===== src/rtl/arm7tdmi_pkg.sv =====
// Shared types for the ARM7TDMI coprocessor interface:
// core-side opcodes, responder states and CDP ALU opcodes.
package arm7tdmi_pkg;

    typedef enum logic [2:0] {
        CP_CDP = 3'd0,
        CP_LDC = 3'd1,
        CP_STC = 3'd2,
        CP_MCR = 3'd3,
        CP_MRC = 3'd4
    } cp_op_t;

    typedef enum logic [2:0] {
        ST_IDLE,
        ST_CDP_BUSY,
        ST_MRC_RESP,
        ST_LDC_XFER,
        ST_STC_XFER
    } cp_state_t;

    typedef enum logic [2:0] {
        OPC_ADD  = 3'd0,
        OPC_SUB  = 3'd1,
        OPC_AND  = 3'd2,
        OPC_ORR  = 3'd3,
        OPC_EOR  = 3'd4,
        OPC_MUL  = 3'd5,
        OPC_MOV  = 3'd6,
        OPC_ZERO = 3'd7
    } cdp_opc_t;

    function automatic logic cp_op_known(input logic [2:0] op);
        return op <= 3'd4;
    endfunction

endpackage


===== src/rtl/arm7tdmi_cp_cdp_alu.sv =====
// Combinational CDP datapath; all results wrap modulo 2^32.
module arm7tdmi_cp_cdp_alu
    import arm7tdmi_pkg::*;
(
    input  cdp_opc_t    opc,
    input  logic [31:0] op_a,
    input  logic [31:0] op_b,
    output logic [31:0] result
);

    always_comb begin
        result = 32'd0;
        unique case (opc)
            OPC_ADD:  result = op_a + op_b;
            OPC_SUB:  result = op_a - op_b;
            OPC_AND:  result = op_a & op_b;
            OPC_ORR:  result = op_a | op_b;
            OPC_EOR:  result = op_a ^ op_b;
            OPC_MUL:  result = op_a * op_b;
            OPC_MOV:  result = op_a;
            OPC_ZERO: result = 32'd0;
            default:  result = 32'd0;
        endcase
    end

endmodule


===== src/rtl/arm7tdmi_cp_responder.sv =====
// Coprocessor responder: 16-entry register file serving
// CDP, LDC, STC, MCR and MRC with abort support.
module arm7tdmi_cp_responder
    import arm7tdmi_pkg::*;
#(
    parameter logic [3:0] CP_NUM      = 4'd10,
    parameter int         CDP_LATENCY = 3
) (
    input  logic        clk,
    input  logic        rst,
    input  logic        cp_req_valid,
    output logic        cp_req_ready,
    input  logic [2:0]  cp_op,
    input  logic [3:0]  cp_num,
    input  logic [3:0]  cp_crd,
    input  logic [3:0]  cp_crn,
    input  logic [3:0]  cp_crm,
    input  logic [2:0]  cp_opc1,
    input  logic [3:0]  cp_len,
    input  logic [31:0] cp_wdata,
    input  logic        cp_dat_valid,
    output logic        cp_dat_ready,
    output logic [31:0] cp_rdata,
    output logic        cp_rvalid,
    input  logic        cp_rready,
    input  logic        cp_abort,
    output logic        cp_busy,
    output logic        cp_done,
    output logic        cp_absent
);

    localparam logic [3:0] LAT = 4'(CDP_LATENCY);

    cp_state_t   state_q, state_d;
    logic [31:0] cr [16];
    logic [3:0]  idx_q, cnt_q;
    logic [31:0] op_a_q, op_b_q;
    cdp_opc_t    opc_q;
    logic [31:0] alu_res;

    logic        accept, hit;
    logic        done_d, absent_d, rvalid_d;
    logic        wr_en, ld_rdata, step, cnt_dec;
    logic [3:0]  wr_idx, rd_idx;
    logic [31:0] wr_data;

    arm7tdmi_cp_cdp_alu u_alu (
        .opc    (opc_q),
        .op_a   (op_a_q),
        .op_b   (op_b_q),
        .result (alu_res)
    );

    assign cp_req_ready = (state_q == ST_IDLE);
    assign cp_busy      = (state_q != ST_IDLE);
    assign cp_dat_ready = (state_q == ST_LDC_XFER);
    assign accept       = cp_req_valid & cp_req_ready;
    assign hit          = (cp_num == CP_NUM) & cp_op_known(cp_op);

    always_comb begin
        state_d  = state_q;
        done_d   = 1'b0;
        absent_d = 1'b0;
        rvalid_d = cp_rvalid;
        wr_en    = 1'b0;
        wr_idx   = idx_q;
        wr_data  = cp_wdata;
        ld_rdata = 1'b0;
        rd_idx   = idx_q;
        step     = 1'b0;
        cnt_dec  = 1'b0;
        unique case (state_q)
            ST_IDLE: begin
                if (accept && !hit) begin
                    absent_d = 1'b1;
                end else if (accept) begin
                    case (cp_op)
                        CP_MCR: begin
                            wr_en  = 1'b1;
                            wr_idx = cp_crd;
                            done_d = 1'b1;
                        end
                        CP_MRC: begin
                            ld_rdata = 1'b1;
                            rd_idx   = cp_crd;
                            rvalid_d = 1'b1;
                            state_d  = ST_MRC_RESP;
                        end
                        CP_STC: begin
                            ld_rdata = 1'b1;
                            rd_idx   = cp_crd;
                            rvalid_d = 1'b1;
                            state_d  = ST_STC_XFER;
                        end
                        CP_LDC:  state_d = ST_LDC_XFER;
                        default: state_d = ST_CDP_BUSY;
                    endcase
                end
            end
            ST_CDP_BUSY: begin
                if (cp_abort) begin
                    state_d = ST_IDLE;
                end else if (cnt_q == 4'd1) begin
                    wr_en   = 1'b1;
                    wr_data = alu_res;
                    done_d  = 1'b1;
                    state_d = ST_IDLE;
                end else begin
                    cnt_dec = 1'b1;
                end
            end
            ST_MRC_RESP: begin
                if (cp_abort) begin
                    rvalid_d = 1'b0;
                    state_d  = ST_IDLE;
                end else if (cp_rready) begin
                    rvalid_d = 1'b0;
                    done_d   = 1'b1;
                    state_d  = ST_IDLE;
                end
            end
            ST_LDC_XFER: begin
                if (cp_abort) begin
                    state_d = ST_IDLE;
                end else if (cp_dat_valid) begin
                    wr_en   = 1'b1;
                    step    = 1'b1;
                    cnt_dec = 1'b1;
                    if (cnt_q == 4'd0) begin
                        done_d  = 1'b1;
                        state_d = ST_IDLE;
                    end
                end
            end
            ST_STC_XFER: begin
                if (cp_abort) begin
                    rvalid_d = 1'b0;
                    state_d  = ST_IDLE;
                end else if (cp_rready) begin
                    if (cnt_q == 4'd0) begin
                        rvalid_d = 1'b0;
                        done_d   = 1'b1;
                        state_d  = ST_IDLE;
                    end else begin
                        step     = 1'b1;
                        cnt_dec  = 1'b1;
                        ld_rdata = 1'b1;
                        rd_idx   = idx_q + 4'd1;
                    end
                end
            end
            default: state_d = ST_IDLE;
        endcase
    end

    always_ff @(posedge clk) begin
        if (rst) begin
            state_q   <= ST_IDLE;
            idx_q     <= 4'd0;
            cnt_q     <= 4'd0;
            op_a_q    <= 32'd0;
            op_b_q    <= 32'd0;
            opc_q     <= OPC_ADD;
            cp_rdata  <= 32'd0;
            cp_rvalid <= 1'b0;
            cp_done   <= 1'b0;
            cp_absent <= 1'b0;
            for (int i = 0; i < 16; i++) cr[i] <= 32'd0;
        end else begin
            state_q   <= state_d;
            cp_rvalid <= rvalid_d;
            cp_done   <= done_d;
            cp_absent <= absent_d;
            if (wr_en) cr[wr_idx] <= wr_data;
            if (ld_rdata) cp_rdata <= cr[rd_idx];
            // CDP operands are captured here so later MCRs cannot disturb them
            if (accept && hit) begin
                idx_q  <= cp_crd;
                cnt_q  <= (cp_op == CP_CDP) ? LAT : cp_len;
                op_a_q <= cr[cp_crn];
                op_b_q <= cr[cp_crm];
                opc_q  <= cdp_opc_t'(cp_opc1);
            end else begin
                if (step) idx_q <= idx_q + 4'd1;
                if (cnt_dec) cnt_q <= cnt_q - 4'd1;
            end
        end
    end

endmodule


===== config.mk =====
export PLATFORM = asap7
export DESIGN_NAME = arm7tdmi_cp_responder
export DESIGN_NICKNAME = d
export VERILOG_FILES = /design/src/rtl/arm7tdmi_pkg.sv /design/src/rtl/arm7tdmi_cp_cdp_alu.sv /design/src/rtl/arm7tdmi_cp_responder.sv
export SDC_FILE = /design/constraint.sdc
export NUM_CORES = 2
export LEC_CHECK = 0
export CORE_MARGIN = 1
export CORE_UTILIZATION = 57
export CORNER = BC
export CTS_CLUSTER_DIAMETER = 8
export DETAILED_ROUTE_END_ITERATION = 8
export DONT_BUFFER_PORTS = 1
export MAX_ROUTING_LAYER = M5
export PLACE_DENSITY_LB_ADDON = 0.2
export SLEW_MARGIN = 10
export SYNTH_ARGS = -nofsm -noshare
export SYNTH_HDL_FRONTEND = slang
export SYNTH_SLANG_ARGS = --single-unit

===== constraint.sdc =====
# times in ps, capacitances in fF
create_clock -name clk -period 940 [get_ports clk]
set_input_delay 47 -clock clk [delete_from_list [all_inputs] [get_ports clk]]
set_output_delay 47 -clock clk [all_outputs]
set_load 2 [all_outputs]

==> summary by stage <==
Die
The number of primary I/O pins is 102. The die outline area is 1731 µm². From bottom edge to top edge, the die measures 41.61 µm. The floorplan has 146 rows. Measured along the x axis, the die boundary spans 41.61 µm.

The placeable core region is 1560 µm². For this configuration, the core starts out at a cell density of 0.5731.

Routing
The M3 wirelength from detailed routing is 13.96 mm. The residual DRC count is 0. The number of DRC markers in iteration 0 is 2420. The uppermost signal routing layer after detailed routing is M5. After detailed routing, the number of vias per cell comes to 9.386. After detailed routing, the average wire length per cell comes to 3.534 µm.

The remaining antenna violation count is 0. The M4 layer wire length in the routed design is 4.462 mm. The first detailed-routing pass ran for 6 iterations. The routed via count is 74100. After detailed routing, the total wire length is 27.90 mm. The detailed router put a total of 8.629 mm of wire on M2.

CTS
The CTS tree is done. After clock tree synthesis, the setup repair step added 0 buffers. The number of buffers created by CTS is 45. The number of clock sinks is 625. The clock passes through at most 3 buffers. The count of H-tree levels built during CTS is 2. The clock latency reported for the late side of the worst-skew pair is 82 ps. After clock tree synthesis, the clock-pin slew on the worst setup and hold paths is 14 ps. The clock root buffer master is BUFx8.

Synth
The post-synthesis area per instance is 0.1116 µm². The share of the Yosys chip area taken by registers is 0.2038. The number of nets in the synthesized netlist is 8478. Counting every instance in the synthesized netlist gives 8015. The number of flip-flops and latches in the synthesized netlist is 625. Of all flip-flops after synthesis, the portion carrying an async set or reset was 0. The portion of synthesized cell area occupied by the leading cell type is 0.2038. Summing every instance area after synthesis gives 894.3 µm².

The top cell type by total area after synthesis is DFFHQNx1. The count of warnings emitted by yosys is 1. The number of different library cells used by synthesis comes to 48. Ranked by instance count, the synthesized netlist is headed by INVx1 (1108), OA211x2 (933), NAND2x1 (753). By area the synthesized netlist is led by DFFHQNx1 (20%), OA211x2 (12%), FAx1 (9.1%).

The dominant register cell in the synthesized netlist is DFFHQNx1. The most common cell in the synthesized netlist is INVx1.

Layout
The final layout contains 7955 nets. The area growth from synthesis to layout is -0.1712%. The number of antenna repair diodes is 0. The finished layout holds 7894 standard cells, fillers aside. In the final layout, the share of cells above drive strength 1 is 0.3034. The filler cell count is 8426.

Critical path
The worst endpoint required time is 1002 ps. The startpoint type of the worst setup path is a flip-flop. The most frequent cell on the critical path is FAx1. The cell with the largest stage delay on the worst path is FAx1. The type of the worst setup path is flip-flop to flip-flop. STA puts the critical path data arrival time at 950 ps. On the worst path, the slowest cell contributes a delay of 101 ps. STA classifies the critical path endpoint as a flip-flop. Of all nets on the critical path, the largest fanout is 12.

Outcome
The run finished, with violations left. The final reports fail on slew limit.

Pwr
The peak ir drop on the vdd network is 1.927 mV. Of the total power, combinational logic draws 0.321. The total power consumption of the routed design is 3.082 mW. The clock group share of total power is 0.337.

Power spread over the standard cell area amounts to 3453 nW/µm². The leakage power of the design is 684.0 nW. The register share of total power is 0.342. The fraction of power spent switching nets is 0.3269. The switching power of the nets is 1.008 mW. Cell internal power was estimated by the tool at 2.074 mW.

Timing
The worst-case clock skew is 10.38 ps. The maximum operating frequency is 1127 MHz. Setup violations remaining at the end of the flow were counted as 0. Of the available clock period, the critical path in the final layout requires 0.9443. The routed design could run at a clock period as short as 887.6 ps. The final number of max-transition violations is 158. After routing, the total negative slack on setup checks comes to 0 ps. Hold timing on the final database bottoms out at a slack of 8.030 ps. Setup repair after global routing left no endpoint under its margin. The number of hold-slack violations in the final timing report is 0. The worst-margin pin slew is 386.1 ps. The setup slack of the critical path after layout is 52.38 ps. The normalized max-slew margin is -0.2066.

Global routing
Summed over all layers, the global routing overflow is 0. Entering global routing, the biggest net connects 315 pins. For this run, the total global-route usage over all layers was measured as 0.2442. The first global-routing pass estimated 39.57 mm of wire. The number of global-route vias before repair is 62940.

Place
The worst slack after detailed placement is 69.93 ps. During placement, the flow inserted port buffers numbering 0. The wire-length estimate of the detail-placed layout is 17.02 mm. The cell total after placement is 7759. At the end of routability-driven placement, the weighted congestion stood at 0.7127.

Run
The tool flagged a number of max-cap violations equal to 0.

Worst hold path
The worst hold-check path type is input pin to flip-flop.
-- state kept, by name, summed over array words and instances (netlist names), 3 cells and up --
| register | cells |
|---|---|
| state_q | 3 |
| idx_q | 4 |
| cr | 512 |
| cnt_q | 4 |
| opc_q | 3 |
| op_b_q | 32 |
| cp_rdata | 32 |
| op_a_q | 32 |
-- cells by family (layout without fill, tap and decap cells) --
logic type,count (synthesis),after routing,synth area share
xor+xnor,291,291,0.05229
buf+inv,1857,1370,0.1161
compound gates,2365,2365,0.2890
fa+ha+maj,465,465,0.1008
simple gates,2412,2412,0.2381
flops,625,625,0.2038
-- per-layer routing --
layer | vias up | global-route usage
M5 | 0 | 0.03094
M6 | 0 | -
M7 | - | -
M2 | 41060 | 0.4256
M1 | 24870 | -
M4 | 710 | 0.04705
M3 | 7462 | 0.4046
-- path summary, 6_finish.rpt --
path	cells after the start	slack [ps]	end	start
worst max-delay path	29	52	cr[15][27]$_SDFFCE_PN0P_	op_b_q[2]$_SDFFE_PP0P_
worst min-delay path	2	8	cr[0][26]$_SDFFCE_PN0P_	cp_wdata[26]
worst max register to register	29	52	cr[15][27]$_SDFFCE_PN0P_	op_b_q[2]$_SDFFE_PP0P_
worst min register to register	2	43	cr[6][25]$_SDFFCE_PN0P_	cr[6][25]$_SDFFCE_PN0P_
-- cell usage in the layout, fill, tap and decap left out, types with 10 or more instances in the layout --
cell type / count
AND3x1: 208
OA22x2: 10
BUFx16f: 47
OR4x1: 22
BUFx2: 49
OAI21x1: 282
XNOR2x2: 193
OA211x2: 933
AND2x2: 74
AND4x1: 14
FAx1: 399
BUFx3: 99
MAJx2: 66
BUFx6f: 22
AO221x1: 52
DFFHQNx1: 625
BUFx24: 10
OR3x1: 602
AO32x1: 15
NAND2x1: 753
AOI211x1: 20
AO21x2: 25
INVx1: 1103
XOR2x2: 92
AO21x1: 495
NOR2x1: 608
AOI21x1: 15
OA21x2: 493
OR2x2: 107
-- final cells by class --
class                   count  area, µm²  share of cell area
clock buffers              62      17.95             0.02010
clock inverters            21      5.526            0.006190
inverters                1109      48.61             0.05445
multi-input cells        5533      608.3              0.6814
flip-flops and latches    625      182.3              0.2041
well taps                 366      10.67             0.01195
repair buffers            178      19.45             0.02179
-- repair_timing --
item / CTS / global route
endpoints found under the hold margin: 56 / 0
resized for setup: 0 / 0
hold buffers: 46 / 0
-- critical path: cells and delay by family (launching register included) --
family | cells | cell delay (ps)
xor gates and xnor gates | 2 | 47
AOI/OAI and AO/OA | 8 | 182
DFF | 1 | 79
adders and majority gates | 6 | 268
and+or+nand+nor | 7 | 157
buffers and inverters | 6 | 111
-- power groups by stage --
stage / logic (mW) / clock network, mW / registers [mW]
global placement: 0.929 / 0 / 1.09
finish: 0.990 / 1.04 / 1.05
floorplan: 0.851 / 0 / 1.08
CTS: 0.942 / 1.03 / 1.06
detailed placement: 0.935 / 0 / 1.09
global route: 0.998 / 1.06 / 1.05
-- through the flow --
stage,utilization,instance area (µm²)
final,0.5722,892.7
after global placement,0.5536,863.8
after detailed placement,0.5536,863.8
after CTS,0.5708,890.6
after floorplan,-,894.3
after global routing,0.5722,892.7
(Power assumes the default switching activity.)
